## config.mk

```make
export PLATFORM = ihp-sg13g2
export DESIGN_NAME = result_tx_sequencer
export DESIGN_NICKNAME = d
export VERILOG_FILES = /design/src/rtl/system_pkg.sv /design/src/rtl/tx_byte_handshake.sv /design/src/rtl/result_tx_sequencer.sv
export SDC_FILE = /design/constraint.sdc
export NUM_CORES = 1
export LEC_CHECK = 0
export BUFFER_PORTS_ARGS = -buffer_cell sg13g2_buf_2
export CAP_MARGIN = 20
export CORE_UTILIZATION = 53
export DETAILED_ROUTE_END_ITERATION = 6
export GPL_TIMING_DRIVEN = 1
export HOLD_SLACK_MARGIN = 0.1
export PLACE_DENSITY = 0.8
export SLEW_MARGIN = 5
export SYNTH_ARGS = -nofsm -noshare
export SYNTH_HDL_FRONTEND = slang
export SYNTH_SLANG_ARGS = --single-unit
```

## constraint.sdc

```tcl
create_clock -name CLK -period 1.31 [get_ports CLK]
set_clock_uncertainty 0.2 [all_clocks]
set_input_delay 0.1965 -clock CLK [delete_from_list [all_inputs] [get_ports CLK]]
set_output_delay 0.1965 -clock CLK [all_outputs]
set_load 0.01 [all_outputs]
```

## src/rtl/system_pkg.sv

```systemverilog
// Shared types and constants for the ALU-result-to-UART transmit path.
package system_pkg;

    localparam int unsigned BYTE_WIDTH = 8;

    // ALU_FUN[3:2] value that marks a compare-class result (one byte only).
    localparam logic [1:0] FUN_CMP_CLASS = 2'b10;

    typedef enum logic [2:0] {
        IDLE,
        LOAD_LO,
        WAIT_START_LO,
        WAIT_END_LO,
        LOAD_HI,
        WAIT_START_HI,
        WAIT_END_HI
    } seq_state_t;

    typedef enum logic [1:0] {
        HS_IDLE,
        HS_WAIT_START,
        HS_WAIT_END
    } hs_state_t;

    function automatic logic is_one_byte(input logic [3:0] fun);
        return fun[3:2] == FUN_CMP_CLASS;
    endfunction

endpackage

```

## src/rtl/tx_byte_handshake.sv

```systemverilog
// Single-byte load/start/end handshake with the UART transmitter.
module tx_byte_handshake
    import system_pkg::*;
#(
    parameter int unsigned WIDTH = BYTE_WIDTH
) (
    input  logic             clk,
    input  logic             rst_n,
    input  logic             start,
    input  logic [WIDTH-1:0] tx_byte,
    input  logic             tx_busy,
    output logic             byte_done_c,
    output logic             tx_d_vld,
    output logic [WIDTH-1:0] tx_p_data
);

    hs_state_t        state_q;
    hs_state_t        state_d;
    logic             vld_d;
    logic [WIDTH-1:0] data_d;

    // Strobe only when the transmitter is idle; then wait for its frame to rise and fall.
    always_comb begin
        state_d     = state_q;
        vld_d       = 1'b0;
        data_d      = tx_p_data;
        byte_done_c = 1'b0;
        case (state_q)
            HS_IDLE: begin
                if (start && !tx_busy) begin
                    vld_d   = 1'b1;
                    data_d  = tx_byte;
                    state_d = HS_WAIT_START;
                end
            end
            HS_WAIT_START: begin
                if (tx_busy) state_d = HS_WAIT_END;
            end
            HS_WAIT_END: begin
                if (!tx_busy) begin
                    byte_done_c = 1'b1;
                    state_d     = HS_IDLE;
                end
            end
            default: state_d = HS_IDLE;
        endcase
    end

    always_ff @(posedge clk or negedge rst_n) begin
        if (!rst_n) begin
            state_q   <= HS_IDLE;
            tx_d_vld  <= 1'b0;
            tx_p_data <= '0;
        end else begin
            state_q   <= state_d;
            tx_d_vld  <= vld_d;
            tx_p_data <= data_d;
        end
    end

endmodule

```

## src/rtl/result_tx_sequencer.sv

```systemverilog
// Splits an ALU result into one or two UART bytes (LSB first) and reports occupancy.
module result_tx_sequencer
    import system_pkg::*;
#(
    parameter int unsigned RESULT_WIDTH = 16,
    parameter int unsigned BYTE_WIDTH   = system_pkg::BYTE_WIDTH
) (
    input  logic                    CLK,
    input  logic                    RST,
    input  logic [RESULT_WIDTH-1:0] ALU_OUT,
    input  logic                    OUT_VALID,
    input  logic [3:0]              ALU_FUN,
    input  logic                    TX_Busy,
    output logic [BYTE_WIDTH-1:0]   TX_P_DATA,
    output logic                    TX_D_VLD,
    output logic                    UART_Busy,
    output logic                    Overrun
);

    seq_state_t              state_q;
    seq_state_t              state_d;
    logic [RESULT_WIDTH-1:0] result_q;
    logic [RESULT_WIDTH-1:0] result_d;
    logic                    one_byte_q;
    logic                    one_byte_d;
    logic                    busy_d;
    logic                    overrun_d;
    logic                    hs_start_c;
    logic                    hs_done_c;
    logic [BYTE_WIDTH-1:0]   hs_byte_c;

    assign hs_start_c = (state_q == LOAD_LO) || (state_q == LOAD_HI);
    assign hs_byte_c  = (state_q == LOAD_HI) ? result_q[RESULT_WIDTH-1 -: BYTE_WIDTH]
                                             : result_q[BYTE_WIDTH-1:0];

    // UART_Busy is high exactly outside IDLE, so a result arriving while it is set is dropped.
    always_comb begin
        state_d    = state_q;
        result_d   = result_q;
        one_byte_d = one_byte_q;
        busy_d     = UART_Busy;
        overrun_d  = OUT_VALID && UART_Busy;
        case (state_q)
            IDLE: begin
                if (OUT_VALID) begin
                    result_d   = ALU_OUT;
                    one_byte_d = is_one_byte(ALU_FUN);
                    busy_d     = 1'b1;
                    state_d    = LOAD_LO;
                end
            end
            LOAD_LO:       if (!TX_Busy) state_d = WAIT_START_LO;
            WAIT_START_LO: if (TX_Busy)  state_d = WAIT_END_LO;
            WAIT_END_LO: begin
                if (hs_done_c) begin
                    if (one_byte_q) begin
                        state_d = IDLE;
                        busy_d  = 1'b0;
                    end else begin
                        state_d = LOAD_HI;
                    end
                end
            end
            LOAD_HI:       if (!TX_Busy) state_d = WAIT_START_HI;
            WAIT_START_HI: if (TX_Busy)  state_d = WAIT_END_HI;
            WAIT_END_HI: begin
                if (hs_done_c) begin
                    state_d = IDLE;
                    busy_d  = 1'b0;
                end
            end
            default: begin
                state_d = IDLE;
                busy_d  = 1'b0;
            end
        endcase
    end

    always_ff @(posedge CLK or negedge RST) begin
        if (!RST) begin
            state_q    <= IDLE;
            result_q   <= '0;
            one_byte_q <= 1'b0;
            UART_Busy  <= 1'b0;
            Overrun    <= 1'b0;
        end else begin
            state_q    <= state_d;
            result_q   <= result_d;
            one_byte_q <= one_byte_d;
            UART_Busy  <= busy_d;
            Overrun    <= overrun_d;
        end
    end

    tx_byte_handshake #(
        .WIDTH(BYTE_WIDTH)
    ) u_handshake (
        .clk        (CLK),
        .rst_n      (RST),
        .start      (hs_start_c),
        .tx_byte    (hs_byte_c),
        .tx_busy    (TX_Busy),
        .byte_done_c(hs_done_c),
        .tx_d_vld   (TX_D_VLD),
        .tx_p_data  (TX_P_DATA)
    );

endmodule
```

==> results of run 1 <==
[state kept, by name (all words and copies together), names as in the netlist]
| name | flops |
|---|---|
| one_byte_q | 1 |
| Overrun | 1 |
| result_q | 16 |
| UART_Busy | 1 |
| u_handshake.tx_p_data | 8 |
| u_handshake.tx_d_vld | 1 |
| state_q | 3 |
| u_handshake.state_q | 2 |
[worst max-delay path by stage]
stage | end | startpoint | cells after the start
detailed placement | result_q[0] | state_q[2] | 5
global placement | result_q[12] | state_q[2] | 5
CTS | result_q[8] | state_q[2] | 5
finish | result_q[15] | OUT_VALID | 6
global route | state_q[1] | TX_Busy | 6
floorplan | u_handshake.tx_p_data[0] | state_q[2] | 6
[worst reg2reg max path, stage by stage (launching register included)]
cell and delay, ns:
dfrbpq_1 0.20, buf_2 0.13, inv_1 0.08, nand3_1 0.06, buf_4 0.11, buf_2 0.14
mux2_1 0.19
[power breakdown]
group	switching [µW]	total, µW	internal, µW
Combinational	400	982	582
Sequential	175	2180	2010
Clock	250	517	267
Total	825	3680	2860
[cells by family (layout without fill, tap and decap cells)]
kind of cell | count (synthesis) | in the layout | synth area share
multiplexers | 33 | 33 | 0.228
flip-flops | 33 | 33 | 0.613
AND/OR/NAND/NOR | 17 | 17 | 0.0598
AO/OA/AOI/OAI | 14 | 14 | 0.0529
buffers and inverters | 10 | 91 | 0.0413
XOR/XNOR | 1 | 1 | 0.00550
[through the flow]
step / hold slack, ns / worst slack, ns / instances / util / power [µW]
6_report: 0.0931 / 0.0888 / 189 / 0.738 / 3680
5_1_grt: 0.117 / 0.0326 / 189 / 0.738 / 3850
4_1_cts: 0.102 / 0.0158 / 189 / 0.736 / 3640
3_5_place_dp: 0.0909 / 0.0411 / 149 / 0.618 / 3080
3_3_place_gp: 0.0793 / 0.0693 / 149 / 0.618 / 3020
2_1_floorplan: 0.0726 / 0.168 / 108 / - / 2820
[layout make-up]
| class | count | area, µm² | share of cell area |
|---|---|---|---|
| clock buffers | 9 | 131 | 0.0371 |
| clock inverters | 7 | 38.1 | 0.0108 |
| inverters | 6 | 32.7 | 0.00928 |
| multi-input cells | 65 | 918 | 0.261 |
| flip-flops and latches | 33 | 1620 | 0.459 |
| repair buffers | 69 | 784 | 0.223 |
[timing repair]
action                                 CTS  global route
endpoints found under the hold margin   24             0
setup buffers                            0             1
gates resized for setup                  0             5
hold buffers                            24             0
setup endpoints to repair                0            22
[per-layer routing]
layer | part of all wire | routed length, µm | global-route usage | vias up
Metal1 | - | - | - | 568
Metal5 | 0 | 0 | 0 | -
Metal2 | 0.59 | 2990 | 0.186 | 489
Metal4 | 0.025 | 126 | 0 | 0
Metal3 | 0.38 | 1910 | 0.0940 | 31
[placed cells by master (no fill, tap or decap)]
cell / netlist / final
inv_1: 6 / 13
nor3_1: 1 / 1
a21o_1: 1 / 1
buf_4: 2 / 10
nor3_2: 1 / 1
a221oi_1: 1 / 1
buf_1: 0 / 8
a21oi_1: 5 / 4
xor2_1: 1 / 1
nand2b_1: 3 / 3
a22oi_1: 2 / 2
mux2_2: 1 / 1
o21ai_1: 5 / 5
dfrbpq_1: 33 / 33
nor2_1: 3 / 3
nor2_2: 1 / 1
dlygate4sd3_1: 0 / 23
mux2_1: 32 / 32
buf_2: 0 / 37
a21oi_2: 0 / 1
and2_1: 1 / 1
nand3_1: 1 / 1
nand2_1: 3 / 3
or2_2: 1 / 1
nand2_2: 2 / 2
==> results.cfg, run 1 <==
[synthesis]
ys_ff_latch = 33
ys_warn_count = 1
synthesis.area_um2 = 2640
synthFlopType = dfrbpq_1
seq_area_frac_synth = 0.613
ys_types = 22
yosysTopAreaCellShare = 0.613
synthTopCellsByArea = dfrbpq_1 61%, mux2_1 22%, buf_8 1.8%
synth_cells = 108
yosysMostFrequentCell = dfrbpq_1
synth_common_cells = 33 x dfrbpq_1, 32 x mux2_1, 6 x inv_1
synth_nets = 132
yosysTopAreaCell = dfrbpq_1
syn_avg_cell_area_um2 = 24.4

[pwr]
cellPowerDensity_nw_per_um2 = 1050
leakage_uw = 0.106
ir_worst_vdd_v = 0.00652

[floorplanning]
die_w_um = 106
rows = 18
taps = 0
start_util = 0.553
fp.coreArea_um2 = 4770
die_area_um2 = 11100
boundaryPins = 35
die_h_um = 106

[critical_path]
crit_family = buffers and inverters
crit_arrival_ns = 1.12
crit_slowest_cell = dlygate4sd3_1
ff2ff_path_depth = 6
reg2reg_from = state_q[2]
endpoint_kind = register
crit_path_frequent_cell = buf_2
path_buf_inv = 4
critPathKind = primary input to register
cp-start-kind = primary input
r2r_end = result_q[15]
critPathMaxFanout = 7
required_ns = 1.21
rrSetupSlack_ns = 0.10
cpPeakStageDelay_ns = 0.36
crit_chain = dlygate4sd3_1 -> buf_2 -> nand3_1 -> buf_4 -> buf_2 -> mux2_1

[finish]
fill_cells = 203
syn_to_final_growth_pct = 33.4
nets = 208
drive_gt1_frac = 0.286
fin_area_um2 = 3520
antennaDiodeCount = 0

[sta]
rsz0062_at_grt = no
slew_viol_final = 0
setup_viol = 0
tightest_slew_ns = 0.233
fin_setup_tns_ns = 0
finalHoldViolCount = 0
drv_fanout = 0
fin_crit_ns = 1.22
timing.slew.headroom = 0.907
post-route-period-util = 0.932
clock.fmax_mhz = 819

[worst_hold_path]
worst_hold_path.endpoint = Overrun
hold_path.class = register to register
hp-start = UART_Busy
worst_hold_path.num_cells = 1

[placement]
portBuffers = 32
hpwl_um = 3370
gp_congestion = 0.490
dpl-instance-area_um2 = 2950

[cts]
tritoncts = done
cts_sinks = 33
cts_htree_levels = 3
cts_inserted_buffers = 9
cts.clk_slew.worst_paths_ns = 0.04
root_buffer = buf_4
cts_buffer_depth = 2
clock_latency_ns = 0.22

[route]
post_drt_via_cell_ratio = 5.76
drtPass1Iterations = 4
antenna_left = 0
num_vias = 1088
drc = 0
wl_per_cell_um = 26.6
first_iter_violations = 58
routed_wl_um = 5020

[global_route]
antenna_found_initial = 0
grt_pass1_wl_um = 7780
first_global_vias = 1155
grt_max_degree = 9
grtUsageTotal = 0.0671
overflow = 0

[run_status]
status = complete, no violations

[run]
maxCapViolCount = 0
Note: power is estimated with default switching activity, not from simulation.
==> run 2: changes to the inputs <==
- SYNTH_HIERARCHICAL: unset -> 1
==> run 2 against run 1 <==
Against the previous run:
- register-to-register slack hardly changed
- sequential share of layout area unchanged
- sequential power is 2% lower
- utilization fell by 0.50 points
- cell count rose by 0.53%
- synthesized cell count up 1.9%
- critical endpoint is now u_handshake/tx_p_data[4]
- largest power group unchanged
- highest routed layer unchanged
==> results.cfg, run 2 <==
[run_status]
status = complete, no violations

[synthesis]
synthTopCellsByArea = dfrbpq_1 60%, mux2_1 23%, nand3_1 2.4%
ys_warn_count = 4
ys_ff_latch = 33
ys_types = 20
yosysTopAreaCellShare = 0.605
synth_nets = 134
synth_common_cells = 34 x mux2_1, 33 x dfrbpq_1, 7 x nand3_1
synth_compound_area_frac = 0.0204
synth_comb_area_leader = multiplexers
seq_area_frac_synth = 0.605
synthesis.area_um2 = 2670
syn_avg_cell_area_um2 = 24.3
synthSimpleGateAreaFrac = 0.0896
synth.mux.area_fraction = 0.231
synth-xor-area-share = 0.0163
synthFlopType = dfrbpq_1
synth_cells = 110
yosysTopAreaCell = dfrbpq_1
yosysMostFrequentCell = mux2_1

[placement]
gp_congestion = 0.509
pre_cts_ws_ns = 0.0753
placedCellCount = 151
portBuffers = 32
hpwl_um = 3180

[floorplanning]
die_w_um = 106
taps = 0
die_area_um2 = 11200
fp.coreArea_um2 = 4800
die_h_um = 106
boundaryPins = 35
start_util = 0.557
rows = 18

[sta]
rsz0062_at_grt = yes
whs_ns = 0.111
post-route-period-util = 0.975
tightest_slew_ns = 0.222
drv_fanout = 0
timing.slew.headroom = 0.912
slew_viol_final = 0
setup_viol = 0
finalHoldViolCount = 0
fin_ws_ns = 0.0329
clock.fmax_mhz = 783
fin_crit_ns = 1.28

[cts]
clock_latency_ns = 0.22
cts.clk_slew.worst_paths_ns = 0.04
cts_inserted_buffers = 9
tritoncts = done
cts_sinks = 33
cts_htree_levels = 3
cts_buffer_depth = 2
root_buffer = buf_4

[global_route]
grt_max_degree = 9
overflow = 0
antenna_found_initial = 0
first_global_vias = 1138
grt_pass1_wl_um = 7530
grtUsageTotal = 0.0633

[route]
num_vias = 1084
antenna_left = 0
routed_wl_um = 4630
drt-metal2-wl_um = 2560
wl_metal4_um = 191
dr_wl_metal3_um = 1880
post_drt_via_cell_ratio = 5.71
drc = 0
wl_per_cell_um = 24.4
drtPass1Iterations = 4
first_iter_violations = 79

[critical_path]
required_ns = 1.21
critPathMaxFanout = 7
crit_arrival_ns = 1.18
critPathKind = primary input to register
cp-start-kind = primary input
endpoint_kind = register

[finish]
drive_gt1_frac = 0.258
nets = 209
reg.largest.list = result_q: 16 flops, u_handshake/tx_p_data: 8 flops, state_q: 3 flops
syn_to_final_growth_pct = 31.7
layout.cells.non_filler = 190
largest_reg_flops = 16
antennaDiodeCount = 0
top_register = result_q
fill_cells = 185
layout_common_cells = 34 x mux2_1, 34 x buf_2, 33 x dfrbpq_1

[pwr]
power_uw = 3380
leakage_uw = 0.114
ir_worst_vdd_v = 0.00737
cellPowerDensity_nw_per_um2 = 961

[worst_hold_path]
hold_path.class = register to register

[run]
maxCapViolCount = 0
run 2: cell types whose count changed in the layout (fill, tap and decap cells not counted), sizes merged, moves of 2 or more:
cell	change
nand3	+6
nor2b	+4
a21oi	-3
inv	-3
nand2	-3
nand2b	-3
a22oi	-2
and2	+2
buf	+2
dlygate4sd3	-2
nand3b	+2
nor2	+2
xnor2	+2
run 2: worst paths after layout:
check	from	endpoint	cells after the start	slack (ns)
min	u_handshake/state_q[1]	u_handshake/state_q[0]	1	0.11
max reg2reg	state_q[0]	u_handshake/tx_p_data[4]	5	0.10
max	TX_Busy	u_handshake/tx_p_data[4]	6	0.03
max in group asynchronous	RST	result_q[8]	3	0.26
min reg2reg	u_handshake/state_q[1]	u_handshake/state_q[0]	1	0.11
min in group asynchronous	RST	u_handshake/tx_p_data[4]	2	0.36
run 2: cell type report:
cell class	instances	area (µm²)	area share
clock inverter	7	38.1	0.0108
multi-input combinational	69	956	0.272
inverter	3	18.1	0.00515
sequential	33	1620	0.459
timing repair buffer	69	760	0.216
clock buffer	9	131	0.0371
run 2: cells by family after synthesis:
family,Yosys count
mux,34
flops,33
simple gates,26
buf+inv,8
compound gates,6
xor+xnor,3
run 2: what timing repair did:
item / 4_1_cts / 5_1_grt
hold endpoints to repair: 26 / 0
endpoints found under the setup margin: 0 / 16
resized for setup: 0 / 2
setup buffers: 0 / 2
hold buffers: 21 / 0
run 2: report_power, final:
group | total [µW] | internal (µW) | switching [µW]
combinational | 729 | 463 | 266
sequential | 2130 | 1950 | 174
clock | 525 | 268 | 257
total | 3380 | 2690 | 698
run 2: per-stage QoR:
step / cell area (µm²) / utilization / setup TNS [ns]
detailed placement: 2990 / 0.622 / 0
global placement: 2990 / 0.622 / 0
global route: 3520 / 0.733 / -0.0158
CTS: 3500 / 0.729 / 0
finish: 3520 / 0.733 / 0
floorplan: 2670 / - / 0
run 2: routing by layer:
layer,vias up,track usage,part of all wire
Metal4,0,0.00132,0.041
Metal2,486,0.175,0.55
Metal1,564,-,-
Metal3,34,0.0880,0.41
Metal5,-,0,0
run 2: critical path: stages:
cell and delay (ns):
dlygate4sd3_1 0.38, buf_2 0.12, nor2_2 0.07, nand3b_1 0.12
buf_1 0.14, mux2_1 0.15
==> run 3: changes to the inputs <==
- CORE_UTILIZATION: 53 -> 50
- PLACE_DENSITY: 0.8 -> 0.76
- SETUP_SLACK_MARGIN: unset -> 0.1
==> run 3 against run 2 <==
Against the previous run:
- register-to-register slack better by 0.05 ns
- sequential cell count is the same
- routed wire length is 1.9% lower
- worst hold slack better by 0.0020 ns
- combinational power rose by 2%
- non-clock buffer count is 2 lower
- sequential power hardly changed
- largest power group unchanged
==> results.cfg, run 3 (synthesized netlist as in run 2, its figures left out) <==
[sta]
fin_crit_ns = 1.18
rsz0062_at_grt = no
tightest_slew_ns = 0.219
post-route-period-util = 0.899
drv_fanout = 0
finalHoldViolCount = 0
fin_setup_tns_ns = 0
setup_viol = 0
timing.slew.headroom = 0.913
slew_viol_final = 0
clock.fmax_mhz = 849

[finish]
fin_area_um2 = 3550
syn_to_final_growth_pct = 32.8
reg.largest.list = result_q: 16 flops, u_handshake/tx_p_data: 8 flops, state_q: 3 flops
nets = 207
top_register = result_q
layout.cells.non_filler = 188
drive_gt1_frac = 0.282
largest_reg_flops = 16
antennaDiodeCount = 0
layout_common_cells = 34 x mux2_1, 34 x buf_2, 32 x dfrbpq_1

[route]
wl_per_cell_um = 24.1
drtPass1Iterations = 4
routed_wl_um = 4540
first_iter_violations = 48
drc = 0
num_vias = 1067
drt-metal2-wl_um = 2590
post_drt_via_cell_ratio = 5.68
top_layer_used = Metal4
antenna_left = 0
dr_wl_metal3_um = 1790
wl_metal4_um = 159

[run_status]
status = complete, no violations

[floorplanning]
start_util = 0.542
die_h_um = 108
rows = 18
die_area_um2 = 11700
taps = 0
boundaryPins = 35
die_w_um = 108
fp.coreArea_um2 = 4930

[placement]
gp_congestion = 0.500
portBuffers = 32
dpl-instance-area_um2 = 3010
hpwl_um = 3290
placedCellCount = 149

[worst_hold_path]
hold_path.class = register to register
hp-start = u_handshake/state_q[1]
worst_hold_path.num_cells = 1
worst_hold_path.endpoint = u_handshake/state_q[0]

[pwr]
p_sw_uw = 692
p_clk_frac = 0.150
p_int_uw = 2700
ir_worst_vdd_v = 0.00831
power_uw = 3390
cellPowerDensity_nw_per_um2 = 955
leakage_uw = 0.122
switching_share = 0.204
pwr-share-seq = 0.629
pwr-share-comb = 0.220

[critical_path]
endpoint_kind = register
crit_arrival_ns = 1.07
cp-start-kind = primary input
reg2reg_from = state_q[2]
critPathMaxFanout = 8
ff2ff_path_depth = 5
required_ns = 1.20
critPathKind = primary input to register
rrSetupSlack_ns = 0.15
r2r_end = u_handshake/tx_p_data[1]

[cts]
cts_htree_levels = 3
cts.clk_slew.worst_paths_ns = 0.04
clock_latency_ns = 0.21
root_buffer = buf_4
tritoncts = done
cts_sinks = 33
cts_buffer_depth = 2
cts_inserted_buffers = 9

[global_route]
grtUsageTotal = 0.0588
antenna_found_initial = 0
grt_max_degree = 9
overflow = 0
grt_pass1_wl_um = 7680
first_global_vias = 1172

[run]
maxCapViolCount = 0
run 3: cell count changes in the layout (fill, tap and decap cells not counted):
cell,previous run,this run
and2_2,1,0
nor2_2,2,3
dfrbpq_2,0,1
and2_1,2,3
buf_4,10,11
dfrbpq_1,33,32
buf_1,13,8
buf_8,0,2
nor2_1,4,3
run 3: per-layer routing:
metal   vias to the layer above  global-route usage
Metal1                      562                   -
Metal2                      483               0.164
Metal3                       22              0.0790
Metal4                        0             0.00443
Metal5                        -                   0
run 3: power groups by stage:
stage,logic [µW],registers [µW],clock network [µW]
floorplan,486,2110,0
global placement,668,2130,0
detailed placement,691,2150,0
CTS,743,2130,521
global route,817,2170,567
finish,746,2130,510
run 3: worst max-delay path by stage:
stage,start,end,slack [ns],cells past startpoint
detailed placement,state_q[0],result_q[11],0.08,4
global placement,state_q[1],result_q[8],0.11,4
CTS,state_q[0],u_handshake/tx_p_data[1],0.10,5
finish,OUT_VALID,result_q[11],0.13,6
floorplan,state_q[0],u_handshake/tx_p_data[0],0.17,6
global route,OUT_VALID,result_q[11],0.11,6
run 3: area by class of cell:
class	count	area, µm²
multi-input cells	69	958
inverters	3	18.1
clock inverters	7	38.1
clock buffers	9	131
flip-flops and latches	33	1620
repair buffers	67	786
fillers	187	1380
run 3: critical path, cell delays in order:
cell and delay, ns:
dlygate4sd3_1 0.38, buf_2 0.09, nand3_1 0.05, buf_4 0.11, buf_8 0.09, mux2_1 0.16
run 3: metrics by stage:
stage                     hold slack, ns   util  setup slack [ns]
after global routing               0.131  0.720             0.107
final                              0.113  0.720             0.132
after global placement            0.0807  0.610             0.109
after detailed placement           0.102  0.610            0.0814
after floorplan                   0.0546      -             0.173
after CTS                          0.109  0.718             0.102
run 3: what timing repair did:
| item | in CTS | in global routing |
|---|---|---|
| cloned | 0 | 0 |
| setup buffers | 2 | 0 |
| pin swaps | 1 | 1 |
| resized for setup | 1 | 3 |
| hold buffers | 21 | 0 |
| hold endpoints to repair | 25 | 0 |
| setup endpoints to repair | 17 | 8 |
